### config.mk
export PLATFORM = asap7
export DESIGN_NAME = uart_tx_arbiter_flat
export DESIGN_NICKNAME = d
export VERILOG_FILES = /design/src/rtl/uart_tx_arbiter_if.sv /design/src/rtl/uart_tx_arbiter.sv /design/src/flat_wrapper.sv
export SDC_FILE = /design/constraint.sdc
export NUM_CORES = 1
export LEC_CHECK = 0
export BUFFER_PORTS_ARGS = -buffer_cell BUFx2_ASAP7_75t_R
export CAP_MARGIN = 20
export CORE_MARGIN = 1.2
export CORE_UTILIZATION = 52
export CORNER = BC
export CTS_CLUSTER_DIAMETER = 5
export DETAILED_ROUTE_END_ITERATION = 8
export PLACE_DENSITY = 0.88
export SLEW_MARGIN = 20
export SYNTH_ARGS = -nofsm -noshare
export SYNTH_HDL_FRONTEND = slang
export SYNTH_SLANG_ARGS = --single-unit
### constraint.sdc
# times in ps, capacitances in fF
create_clock -name clock -period 620 [get_ports clock]
set_clock_uncertainty 10 [all_clocks]
set_input_delay 93 -clock clock [delete_from_list [all_inputs] [get_ports clock]]
set_output_delay 93 -clock clock [all_outputs]
set_load 3 [all_outputs]
### src/rtl/uart_tx_arbiter_if.sv
// Handshake bundle between byte producers, the round-robin UART TX arbiter and the transmitter.
// master: arbiter side; slave: requesters plus transmitter side.
interface uart_tx_arbiter_if #(
    parameter int unsigned NUM_REQ = 4,
    parameter int unsigned IDX_W   = 2
);
    logic [NUM_REQ-1:0]   req_valid;
    logic [8*NUM_REQ-1:0] req_data;
    logic [NUM_REQ-1:0]   req_ready;
    logic                 tx_send;
    logic [7:0]           tx_data;
    logic                 tx_active_flag;
    logic                 tx_done_flag;
    logic [IDX_W-1:0]     grant_id;
    logic                 busy;
    logic                 timeout_err;

    modport master (
        input  req_valid, req_data, tx_active_flag, tx_done_flag,
        output req_ready, tx_send, tx_data, grant_id, busy, timeout_err
    );

    modport slave (
        output req_valid, req_data, tx_active_flag, tx_done_flag,
        input  req_ready, tx_send, tx_data, grant_id, busy, timeout_err
    );
endinterface

### src/rtl/uart_tx_arbiter.sv
// Round-robin arbiter sharing one UART transmitter among NUM_REQ byte producers.
// Optional transmitter watchdog enabled by defining TX_TIMEOUT_EN.
module uart_tx_arbiter #(
    parameter int unsigned NUM_REQ        = 4,
    parameter int unsigned IDX_W          = 2,
    parameter int unsigned TIMEOUT_CYCLES = 200000
) (
    input  logic              clock,
    input  logic              reset,
    uart_tx_arbiter_if.master bus
);
    typedef enum logic [1:0] {IDLE, SEND, WAIT_ACTIVE, WAIT_DONE} state_t;

    state_t           state_q, state_d;
    logic [IDX_W-1:0] rr_ptr_q;
    logic [IDX_W-1:0] win_idx;
    logic [IDX_W-1:0] cand_idx;
    logic [31:0]      cand;
    logic             win_found;
    logic             accept;
    logic [7:0]       win_data;
    logic             tx_send_q;
    logic [7:0]       tx_data_q;
    logic [IDX_W-1:0] grant_id_q;
    logic             busy_q;
    logic             in_wait;

    assign in_wait = (state_q == WAIT_ACTIVE) || (state_q == WAIT_DONE);

`ifdef TX_TIMEOUT_EN
    logic [31:0] wd_cnt_q;
    logic        timeout_err_q;
    logic        wd_expire;

    assign wd_expire = in_wait && ((wd_cnt_q + 32'd1) == 32'(TIMEOUT_CYCLES));

    // Watchdog counts cycles spent waiting on the transmitter for the current byte.
    always_ff @(posedge clock or posedge reset) begin
        if (reset) begin
            wd_cnt_q      <= '0;
            timeout_err_q <= 1'b0;
        end else begin
            if (accept) begin
                wd_cnt_q <= '0;
            end else if (in_wait) begin
                wd_cnt_q <= wd_cnt_q + 32'd1;
            end
            if (wd_expire) begin
                timeout_err_q <= 1'b1;
            end
        end
    end

    assign bus.timeout_err = timeout_err_q;
`else
    logic [31:0] unused_timeout;
    assign unused_timeout  = 32'(TIMEOUT_CYCLES);
    assign bus.timeout_err = 1'b0;
`endif

    // First valid requester after the previous winner, wrapping modulo NUM_REQ.
    always_comb begin
        win_found = 1'b0;
        win_idx   = '0;
        cand      = '0;
        cand_idx  = '0;
        for (int unsigned k = 1; k <= NUM_REQ; k++) begin
            cand     = (32'(rr_ptr_q) + k) % NUM_REQ;
            cand_idx = IDX_W'(cand);
            if (!win_found && bus.req_valid[cand_idx]) begin
                win_found = 1'b1;
                win_idx   = cand_idx;
            end
        end
    end

    assign win_data      = 8'(bus.req_data >> {win_idx, 3'b000});
    assign bus.req_ready = (state_q == IDLE && win_found) ? (NUM_REQ'(1) << win_idx) : '0;

    always_comb begin
        state_d = state_q;
        accept  = 1'b0;
        case (state_q)
            IDLE: begin
                if (win_found) begin
                    accept  = 1'b1;
                    state_d = SEND;
                end
            end
            SEND:        state_d = WAIT_ACTIVE;
            WAIT_ACTIVE: if (bus.tx_active_flag) state_d = WAIT_DONE;
            WAIT_DONE:   if (bus.tx_done_flag) state_d = IDLE;
            default:     state_d = IDLE;
        endcase
`ifdef TX_TIMEOUT_EN
        if (wd_expire) begin
            state_d = IDLE;
        end
`endif
    end

    // Outputs are registered from the next state so they line up with the state register.
    always_ff @(posedge clock or posedge reset) begin
        if (reset) begin
            state_q    <= IDLE;
            rr_ptr_q   <= IDX_W'(NUM_REQ - 1);
            tx_send_q  <= 1'b0;
            tx_data_q  <= '0;
            grant_id_q <= '0;
            busy_q     <= 1'b0;
        end else begin
            state_q   <= state_d;
            tx_send_q <= (state_d == SEND);
            busy_q    <= (state_d != IDLE);
            if (accept) begin
                tx_data_q  <= win_data;
                grant_id_q <= win_idx;
                rr_ptr_q   <= win_idx;
            end
        end
    end

    assign bus.tx_send  = tx_send_q;
    assign bus.tx_data  = tx_data_q;
    assign bus.grant_id = grant_id_q;
    assign bus.busy     = busy_q;
endmodule
### src/flat_wrapper.sv
// flat-port wrapper written by rule: the top's interface ports become plain ports
module uart_tx_arbiter_flat 
#(
    parameter int unsigned NUM_REQ        = 4,
    parameter int unsigned IDX_W          = 2,
    parameter int unsigned TIMEOUT_CYCLES = 200000
)
  (clock, reset, bus_req_valid, bus_req_data, bus_tx_active_flag, bus_tx_done_flag, bus_req_ready, bus_tx_send, bus_tx_data, bus_grant_id, bus_busy, bus_timeout_err);
  uart_tx_arbiter_if #(.NUM_REQ(NUM_REQ), .IDX_W(IDX_W)) bus_i ();
  input  logic clock;
  input  logic reset;
  input wire logic [$bits(bus_i.req_valid)-1:0] bus_req_valid;
  input wire logic [$bits(bus_i.req_data)-1:0] bus_req_data;
  input wire logic [$bits(bus_i.tx_active_flag)-1:0] bus_tx_active_flag;
  input wire logic [$bits(bus_i.tx_done_flag)-1:0] bus_tx_done_flag;
  output wire logic [$bits(bus_i.req_ready)-1:0] bus_req_ready;
  output wire logic [$bits(bus_i.tx_send)-1:0] bus_tx_send;
  output wire logic [$bits(bus_i.tx_data)-1:0] bus_tx_data;
  output wire logic [$bits(bus_i.grant_id)-1:0] bus_grant_id;
  output wire logic [$bits(bus_i.busy)-1:0] bus_busy;
  output wire logic [$bits(bus_i.timeout_err)-1:0] bus_timeout_err;
  assign bus_i.req_valid = bus_req_valid;
  assign bus_i.req_data = bus_req_data;
  assign bus_i.tx_active_flag = bus_tx_active_flag;
  assign bus_i.tx_done_flag = bus_tx_done_flag;
  assign bus_req_ready = bus_i.req_ready;
  assign bus_tx_send = bus_i.tx_send;
  assign bus_tx_data = bus_i.tx_data;
  assign bus_grant_id = bus_i.grant_id;
  assign bus_busy = bus_i.busy;
  assign bus_timeout_err = bus_i.timeout_err;
  uart_tx_arbiter #(.NUM_REQ(NUM_REQ), .IDX_W(IDX_W), .TIMEOUT_CYCLES(TIMEOUT_CYCLES)) u_core (.clock(clock), .reset(reset), .bus(bus_i));
endmodule
==> results of run 1 <==
-- metrics by stage --
stage,total power [mW],worst slack (ps)
2_1_floorplan,0.192,311
3_3_place_gp,0.215,252
3_5_place_dp,0.218,248
4_1_cts,0.243,248
5_1_grt,0.252,238
6_report,0.242,243
-- cell type report --
cell class                      instances  area [µm²]  area share (%)
Tie cell                               17       0.744            3.38
Inverter                               21        1.01            4.58
Multi-Input combinational cell         81        8.60            39.1
Clock buffer                            4       0.394            1.79
Tap cell                               40        1.17            5.31
Sequential cell                        16        6.07            27.6
Timing Repair Buffer                   55        4.01            18.2
-- sequential cells by signal, summed over array words and instances (netlist names) --
register	cells
u_core.bus.tx_data	8
u_core.bus.grant_id	2
u_core.bus.tx_send	1
u_core.rr_ptr_q	2
u_core.state_q	2
u_core.bus.busy	1
-- worst paths after layout --
path | cells after the start | end | from
worst max-delay path | 7 | bus_req_ready[1] | bus_req_valid[1]
worst min-delay path | 1 | u_core.bus.grant_id[0] | u_core.bus.grant_id[0]
worst max register to register | 6 | u_core.bus.tx_data[7] | u_core.rr_ptr_q[1]
worst min register to register | 1 | u_core.bus.grant_id[0] | u_core.bus.grant_id[0]
max in group asynchronous | 2 | u_core.rr_ptr_q[1] | reset
min in group asynchronous | 2 | u_core.bus.grant_id[1] | reset
-- routing by layer --
layer | global-route usage (%) | vias to the layer above | share of wire, %
M1 | - | 558 | -
M2 | 13.8 | 763 | 33
M3 | 14.0 | 106 | 47
M4 | 2.48 | 37 | 11
M5 | 4.89 | 0 | 9.5
M6 | 0 | 0 | 0
M7 | 0 | - | 0
-- critical path, stage by stage --
cell and delay (ps):
BUFx2 15, AND2x2 15, AO21x1 18, AOI22x1 46, NAND2x1 38, AND2x2 27
BUFx2 17
-- cell families (layout without fill, tap and decap cells) --
logic type | count (synthesis) | after routing
compound gates | 48 | 48
simple gates | 33 | 33
buf+inv | 27 | 80
flops | 16 | 16
other cells | 2 | 17
-- power groups by stage --
stage	Combinational (mW)	Clock, mW	Sequential (mW)
3_5_place_dp	0.139	0	0.0788
5_1_grt	0.146	0.0276	0.0788
2_1_floorplan	0.115	0	0.0772
3_3_place_gp	0.137	0	0.0782
6_report	0.139	0.0259	0.0775
4_1_cts	0.139	0.0263	0.0776
-- Yosys cell counts --
cell type,number,area (µm²)
TIELOx1,1,0.0437
BUFx2,4,0.292
AO32x1,1,0.117
AO21x1,12,1.05
AOI22x1,1,0.146
INVx4,2,0.175
AND3x1,18,1.57
AO221x2,8,1.28
NOR2x1,2,0.175
OR2x2,1,0.0875
DFFASRHQNx1,16,6.07
BUFx6f,2,0.292
TIEHIx1,1,0.0437
AND2x4,1,0.146
NAND3x2,1,0.292
OR4x1,1,0.102
AND2x2,7,0.612
AOI21x1,3,0.350
NAND2x1,1,0.0875
OA21x2,19,1.94
OAI21x1,2,0.233
AOI221x1,1,0.204
OA211x2,1,0.117
OR3x1,1,0.0875
INVx1,19,0.831
==> results by group, run 1 <==
CTS
  • Clock Sinks: 16
  • Hold buffer count at CTS: 0
  • # resized after CTS: 0
  • Clock Path Buffers: 2
  • Cts bufs inserted: 3
  • Clock slew at reported path FFs: roughly 21 ps
  • Root Buffer: BUFx2
  • Clock Latency Late Sink: 32 ps
  • Post-CTS Setup Bufs: 0
  • # H-tree levels: 1
  • TritonCTS clock tree: built

Floorplanning
  • Starting Density: 54.4%
  • Std cell rows: 20
  • DIE AREA: 64.1 µm²
  • Die W: 8.01 µm
  • Die height: 8.01 µm
  • Boundary pin count: 57
  • Core ar.: 30.0 µm²

Finish
  • Net count, final: 235
  • Synth-to-layout area growth: 34.5%
  • Fillers: 166
  • Util after Layout: approximately 73%
  • Finished Layout Cells: roughly 230
  • Diodes inserted: 0
  • Design Area, Final: 22.0 µm²
  • Share of layout cells above drive strength 1: 51.0%
  • Most frequent cells in the layout: BUFx2, INVx1, OA21x2, AND3x1
  • Most common cell after layout, fill and taps aside: BUFx2

Worst setup path
  • CP arrival: 274 ps
  • Crit Path Max Fanout: 19
  • Worst EP required: 517 ps
  • Reg-to-reg setup timing slack: 368 ps
  • Crit Path Class: in2out
  • CP Launch Type: input pin
  • Crit. End Element: output port

Run status
  • Status: finished clean

Global route
  • Global Route Usage Sum: under 10%
  • Pin count of the biggest net entering global routing: 20
  • First-pass GRT wire length: 624 µm
  • Vias in the first global route: 1483
  • Gr ovfl total: 0

Pwr
  • Logic pwr share: 57.3%
  • Leakage: 11.3 nW
  • P_sw: 0.0975 mW
  • Flop pwr share: about a third
  • Clock group share of total power: between 10% and 20%
  • Maximum vdd ir drop: 0.00544 V
  • Switching Share: 40.2%
  • Power per cell area: roughly 11000 nW/µm²
  • Int Power: about 0.14 mW

Synth
  • FF+latch count, synth: 16
  • Cells after Synth: 126
  • Post-Syn Area per Cell: 0.130 µm²
  • Sequential area share after synthesis: 37.1%
  • Post-synthesis simple-gate area fraction: 19.4%
  • YS warnings: 1
  • Post-synthesis adder-cell area fraction: 0%
  • Post-synthesis compound-gate area fraction: between 30% and 40%
  • XOR/XNOR Fraction of Synth Area: 0%
  • Cell Area, Synth: 16.3 µm²
  • Largest family of logic cells by synthesized area: compound AO/OA/AOI/OAI gates
  • Distinct cells, synth: 25

Job
  • Max-Cap Viols: 0

Routing
  • First-pass detailed-route iteration total: 2
  • Post-Route WL: between 300 and 400 µm
  • DR DRC count: 0
  • M4 wire length: 40 µm
  • DRT antenna net count: 0
  • M3 WL: 176 µm
  • Vias: 1464
  • DR iter-0 viols: between 50 and 60
  • Routed vias/inst: 6.26
  • Wire per inst: 1.61 µm
  • Wl on M2: 124 µm

STA
  • RSZ-0062 raised after global routing: false
  • Slew @ Worst Pin: 99.3 ps
  • Max_slew headroom: 69.0%
  • WHS: 29.4 ps
  • Setup violators final: 0
  • Setup TNS: 0 ps
  • Final Cycle Share: roughly 61%
  • Maximum clock frequency: 2.65 GHz
  • Min Clock Period, post-route: between 300 and 400 ps
  • Fin. max-slew vios: 0
  • Final hold violation count: 0

Placed design
  • IO Port Bufs: 55
  • Post-DP HPWL: 321 µm
  • Post-Place Cell Area: 21.6 µm²
  • Final Wtd Congestion: between 0.5 and 0.6
  • Placed cell count: 230

Hold path
  • Worst Hold Class: reg2reg
Note: power is estimated with default switching activity, not from simulation.
==> run 2: changes to the inputs <==
--- a/config.mk
+++ b/config.mk
@@ -8,11 +8,11 @@
 export BUFFER_PORTS_ARGS = -buffer_cell BUFx2_ASAP7_75t_R
 export CAP_MARGIN = 20
 export CORE_MARGIN = 1.2
-export CORE_UTILIZATION = 52
+export CORE_UTILIZATION = 48
 export CORNER = BC
 export CTS_CLUSTER_DIAMETER = 5
 export DETAILED_ROUTE_END_ITERATION = 8
-export PLACE_DENSITY = 0.88
+export PLACE_DENSITY = 0.83
 export SLEW_MARGIN = 20
 export SYNTH_ARGS = -nofsm -noshare
 export SYNTH_HDL_FRONTEND = slang
==> constraint.sdc (replaced) <==
# times in ps, capacitances in fF
create_clock -name clock -period 347 [get_ports clock]
set_clock_uncertainty 10 [all_clocks]
set_input_delay 52.05 -clock clock [delete_from_list [all_inputs] [get_ports clock]]
set_output_delay 52.05 -clock clock [all_outputs]
set_load 3 [all_outputs]
==> run 2 against run 1 <==
Against the previous run: design area increased by 0.66%; non-clock buffer count increased by 1; sequential share of layout area fell by 0.18 points; register-to-register slack worse by 250 ps; power grew 80%; sequential power rose by 79%; cell count grew 1.3%; routed wire length increased by 2.9%; critical path type is now reg2out; largest cell class unchanged.
==> results by group, run 2 (synthesized netlist as in run 1, its figures left out) <==
STA
  • Maximum clock frequency: 3.38 GHz
  • Final hold violation count: 0 (unchanged)
  • Slew @ Worst Pin: 98.5 ps (was 99.3 ps)
  • RSZ-0062 raised after global routing: false (unchanged)
  • Final Cycle Share: 85.4%
  • Max_slew headroom: 69.2% (was 69.0%)
  • Setup WS post-layout: 50.7 ps (was 243 ps)
  • WHS: 21.8 ps (was 29.4 ps)
  • Setup violators final: 0 (unchanged)
  • Setup TNS: 0 ps (unchanged)
  • Min Clock Period, post-route: 296 ps
  • Fin. max-slew vios: 0 (unchanged)

Worst setup path
  • Worst EP required: 285 ps (was 517 ps)
  • CP Launch Type: flip-flop (was input pin)
  • Crit. End Element: output port (unchanged)
  • Critical Path Max Stage Delay: 58 ps (was 46 ps)
  • R2R cell count: 7 (was 6)
  • Crit Path Class: reg2out (was in2out)
  • Worst-path cell with the longest stage delay: DFFASRHQNx1 (was AOI22x1)
  • CP cell instances: OA21x2 > OAI21x1 > NAND2x1 > AND2x2 > BUFx2 (was BUFx2 > AND2x2 > AO21x1 > AOI22x1 > NAND2x1 > AND2x2 > BUFx2)
  • Crit Path Max Fanout: 19 (unchanged)
  • CP arrival: 234 ps (was 274 ps)

Finish
  • Multi-input gate area: 8.60 µm² (unchanged)
  • Share of layout cells above drive strength 1: 51.3% (was 51.0%)
  • Diodes inserted: 0 (unchanged)
  • Most common cell after layout, fill and taps aside: BUFx2 (unchanged)
  • Fillers: 174 (was 166)
  • Most frequent cells in the layout: BUFx2, INVx1, OA21x2, AND3x1 (unchanged)
  • Flip-flop count of the largest register after layout: 8 (unchanged)
  • Net count, final: 236 (was 235)
  • Finished Layout Cells: 237 (was 234)
  • Design Area, Final: 22.1 µm² (was 22.0 µm²)
  • Register Area: 6.07 µm² (unchanged)
  • Synth-to-layout area growth: 35.4% (was 34.5%)
  • Util after Layout: 67.6% (was 73.2%)

CTS
  • TritonCTS clock tree: built (unchanged)
  • Hold buffer count at CTS: 0 (unchanged)
  • Clock slew at reported path FFs: 21 ps (about the same)
  • Clock Latency Late Sink: 33 ps (was 32 ps)
  • # resized after CTS: 0 (unchanged)
  • Root Buffer: BUFx2 (unchanged)
  • Post-CTS Setup Bufs: 0 (unchanged)
  • Cts bufs inserted: 3 (unchanged)
  • Clock Sinks: 16 (unchanged)
  • Clock Path Buffers: 2 (unchanged)
  • # H-tree levels: 1 (unchanged)

Routing
  • Wire per inst: 1.64 µm (was 1.61 µm)
  • Routed vias/inst: 6.26 (about the same)
  • DR iter-0 viols: 69 (was 56)
  • Vias: 1483 (was 1464)
  • DR DRC count: 0 (unchanged)
  • Post-Route WL: 388 µm (was 377 µm)
  • First-pass detailed-route iteration total: 4 (was 2)
  • DRT antenna net count: 0 (unchanged)

Placed design
  • IO Port Bufs: 55 (unchanged)
  • Setup slack at placement: 73.1 ps (was 248 ps)
  • Final Wtd Congestion: 0.519 (was 0.548)
  • Post-Place Cell Area: 21.7 µm² (was 21.6 µm²)
  • Post-DP HPWL: 334 µm (was 321 µm)
  • Placed cell count: 233 (was 230)

Floorplanning
  • Std cell rows: 21 (was 20)
  • Boundary pin count: 57 (unchanged)
  • Die W: 8.24 µm (was 8.01 µm)
  • Die height: 8.24 µm (was 8.01 µm)
  • Starting Density: 49.9% (was 54.4%)
  • Core ar.: 32.8 µm² (was 30.0 µm²)
  • DIE AREA: 67.8 µm² (was 64.1 µm²)

Job
  • Max-Cap Viols: 0 (unchanged)

Pwr
  • Design Power: 0.436 mW (was 0.242 mW)
  • Power per cell area: 19700 nW/µm² (was 11000 nW/µm²)
  • Maximum vdd ir drop: 0.0109 V (was 0.00544 V)
  • Leakage: 11.4 nW (was 11.3 nW)

Hold path
  • Cell depth of the worst hold path: 3 (was 1)
  • Worst Hold Class: in2reg (was reg2reg)

Global route
  • Gr ovfl total: 0 (unchanged)
  • First-pass GRT wire length: 632 µm (was 624 µm)
  • Global Route Usage Sum: 7.24% (was 7.16%)
  • Pin count of the biggest net entering global routing: 20 (unchanged)
  • Vias in the first global route: 1484 (was 1483)

Run status
  • Status: finished clean (unchanged)
run 2: metal layers:
metal / track usage (%) / wire length [µm] / share of wire, % / vias up
M5: 5.57 / 42 / 11 / 0
M4: 1.77 / 40 / 10 / 38
M6: 0 / 0 / 0 / 0
M7: 0 / 0 / 0 / -
M2: 13.7 / 118 / 30 / 765
M3: 14.7 / 187 / 48 / 120
M1: - / - / - / 560
run 2: final timing paths:
check / slack, ps / start / end
setup / recovery: 51 / u_core.rr_ptr_q[1] / bus_req_ready[1]
hold / removal: 22 / bus_tx_active_flag / u_core.state_q[0]
setup reg to reg: 115 / u_core.rr_ptr_q[1] / u_core.bus.tx_data[5]
hold reg to reg: 31 / u_core.bus.grant_id[0] / u_core.bus.grant_id[0]
max in group asynchronous: 256 / reset / u_core.rr_ptr_q[1]
min in group asynchronous: 29 / reset / u_core.bus.grant_id[0]
run 2: cell type report:
| class | instances | area share, % |
|---|---|---|
| tap | 42 | 5.53 |
| tie | 17 | 3.36 |
| multi-input combinational | 81 | 38.9 |
| sequential | 16 | 27.4 |
| timing repair buffer | 56 | 18.5 |
| inverter | 21 | 4.55 |
| clock buffer | 4 | 1.78 |
run 2: worst max-delay path: cells and delay by family (launching register included):
family / cells / cell delay (ps)
buffers and inverters: 1 / 16
and+or+nand+nor: 2 / 65
DFF: 1 / 58
AOI/OAI and AO/OA: 2 / 58
run 2: where the power goes:
group	switching, mW	internal (mW)	total, mW
Sequential	0.0243	0.114	0.139
Clock	0.0217	0.0246	0.0463
Combinational	0.130	0.122	0.251
==> run 3: changes to the inputs <==
==> constraint.sdc (replaced) <==
# times in ps, capacitances in fF
create_clock -name clock -period 347 [get_ports clock]
set_clock_uncertainty 10 [all_clocks]
set_input_delay 17.35 -clock clock [delete_from_list [all_inputs] [get_ports clock]]
set_output_delay 17.35 -clock clock [all_outputs]
set_load 3 [all_outputs]
==> run 3 against run 2 <==
Against the previous run: register-to-register slack got worse by 14 ps; worst hold slack got worse by 18 ps; core utilization rose by 0.85 points; worst setup slack improved by 6.8 ps; power rose by 0.16%; sequential share of layout area fell by 0.34 points; design area rose by 1.3%; largest power group unchanged.
==> results by group, run 3 (synthesized netlist as in run 1, its figures left out) <==
Run status
  • Status: finished clean (unchanged)

STA
  • Slew @ Worst Pin: 98.2 ps (was 98.5 ps)
  • Fin. max-slew vios: 0 (unchanged)
  • Setup TNS: 0 ps (unchanged)
  • Final hold violation count: 0 (unchanged)
  • Setup violators final: 0 (unchanged)
  • Maximum clock frequency: 3.45 GHz (was 3.38 GHz)
  • Max_slew headroom: 69.3% (was 69.2%)
  • Min Clock Period, post-route: 290 ps (was 296 ps)
  • Final Cycle Share: 83.4% (was 85.4%)
  • RSZ-0062 raised after global routing: false (unchanged)

CTS
  • Clock Latency Late Sink: 32 ps (was 33 ps)
  • Hold buffer count at CTS: 5 (was 0)
  • Clock Path Buffers: 2 (unchanged)
  • # resized after CTS: 0 (unchanged)
  • TritonCTS clock tree: built (unchanged)
  • Clock Sinks: 16 (unchanged)
  • Post-CTS Setup Bufs: 0 (unchanged)
  • Clock slew at reported path FFs: 20 ps (was 21 ps)
  • # H-tree levels: 1 (unchanged)
  • Root Buffer: BUFx2 (unchanged)
  • Cts bufs inserted: 3 (unchanged)

Global route
  • Global Route Usage Sum: 7.19% (was 7.24%)
  • Vias in the first global route: 1461 (was 1484)
  • Gr ovfl total: 0 (unchanged)
  • Pin count of the biggest net entering global routing: 20 (unchanged)
  • First-pass GRT wire length: 623 µm (was 632 µm)

Floorplanning
  • DIE AREA: 67.8 µm² (unchanged)
  • Std cell rows: 21 (unchanged)
  • Die W: 8.24 µm (unchanged)
  • Die height: 8.24 µm (unchanged)
  • Boundary pin count: 57 (unchanged)
  • Starting Density: 49.9% (unchanged)
  • Core ar.: 32.8 µm² (unchanged)

Placed design
  • Final Wtd Congestion: 0.529 (was 0.519)
  • IO Port Bufs: 55 (unchanged)
  • Post-DP HPWL: 329 µm (was 334 µm)
  • Post-Place Cell Area: 21.7 µm² (about the same)

Finish
  • Net count, final: 240 (was 236)
  • Share of layout cells above drive strength 1: 52.3% (was 51.3%)
  • Synth-to-layout area growth: 37.1% (was 35.4%)
  • Most frequent cells in the layout: BUFx2, INVx1, OA21x2, AND3x1 (unchanged)
  • Flip-flop count of the largest register after layout: 8 (unchanged)
  • Most common cell after layout, fill and taps aside: BUFx2 (unchanged)
  • Diodes inserted: 0 (unchanged)
  • Design Area, Final: 22.4 µm² (was 22.1 µm²)

Worst setup path
  • CP arrival: 262 ps (was 234 ps)
  • Crit Path Max Fanout: 19 (unchanged)
  • Crit. End Element: output port (unchanged)
  • Worst EP required: 320 ps (was 285 ps)
  • Crit Path Class: reg2out (unchanged)
  • CP Launch Type: flip-flop (unchanged)

Routing
  • Wire per inst: 1.61 µm (was 1.64 µm)
  • DR iter-0 viols: 58 (was 69)
  • DR DRC count: 0 (unchanged)
  • First-pass detailed-route iteration total: 2 (was 4)
  • Routed vias/inst: 6.02 (was 6.26)
  • Post-Route WL: 389 µm (was 388 µm)
  • DRT antenna net count: 0 (unchanged)
  • Vias: 1451 (was 1483)

Pwr
  • Power per cell area: 19500 nW/µm² (was 19700 nW/µm²)
  • Leakage: 11.5 nW (was 11.4 nW)
  • Maximum vdd ir drop: 0.00994 V (was 0.0109 V)

Job
  • Max-Cap Viols: 0 (unchanged)

Hold path
  • Worst Hold Class: in2reg (unchanged)
-- run 3: cell types whose count changed in the layout (fill, tap and decap cells not counted) --
cell,delta
BUFx2,+5
BUFx3,-1
-- run 3: worst paths after layout --
| kind | end | depth (start not counted) | slack (ps) | startpoint |
|---|---|---|---|---|
| min in group asynchronous | u_core.bus.tx_send | 3 | 6 | reset |
| setup reg to reg | u_core.bus.tx_data[2] | 6 | 101 | u_core.rr_ptr_q[1] |
| setup / recovery | bus_req_ready[3] | 6 | 57 | u_core.rr_ptr_q[1] |
| hold reg to reg | u_core.bus.grant_id[0] | 1 | 29 | u_core.bus.grant_id[0] |
| hold / removal | u_core.bus.tx_data[1] | 3 | 4 | bus_req_data[9] |
| max in group asynchronous | u_core.rr_ptr_q[1] | 3 | 278 | reset |
-- run 3: power by group --
part | internal, mW | total, mW | switching, mW | leakage, nW
clock | 0.0246 | 0.0463 | 0.0217 | 0.283
combinational | 0.123 | 0.253 | 0.130 | 9.35
sequential | 0.114 | 0.138 | 0.0235 | 1.85
-- run 3: metrics by stage --
stage	hold slack (ps)	worst slack (ps)	instances	utilization [%]	power, mW
detailed placement	24.1	99.6	232	66.1	0.389
finish	3.61	57.5	241	68.4	0.437
global placement	23.4	103	232	66.1	0.385
CTS	3.11	61.5	241	68.4	0.438
global route	2.15	47.8	241	68.4	0.454
floorplan	10.5	133	141	-	0.344
-- run 3: cell type report --
type                            instances  area (µm²)
Multi-Input combinational cell         81        8.60
Timing Repair Buffer                   60        4.37
Inverter                               21        1.01
Tap cell                               42        1.22
Tie cell                               17       0.744
Fill cell                             182        10.4
Sequential cell                        16        6.07
Clock buffer                            4       0.394
-- run 3: worst max-delay path, stage by stage, from the launching register on --
cell	delay (ps)
DFFASRHQNx1	57
AND2x2	23
AO21x1	18
AOI22x1	47
NAND2x1	38
AND2x2	26
BUFx2	17
-- run 3: layer usage --
layer  vias up  wire [µm]  GRT usage [%]
M5           0         43           5.44
M3         116        178           14.0
M4          39         38           1.52
M1         568          -              -
M6           0          0              0
M7           -          0              0
M2         728        129           14.6
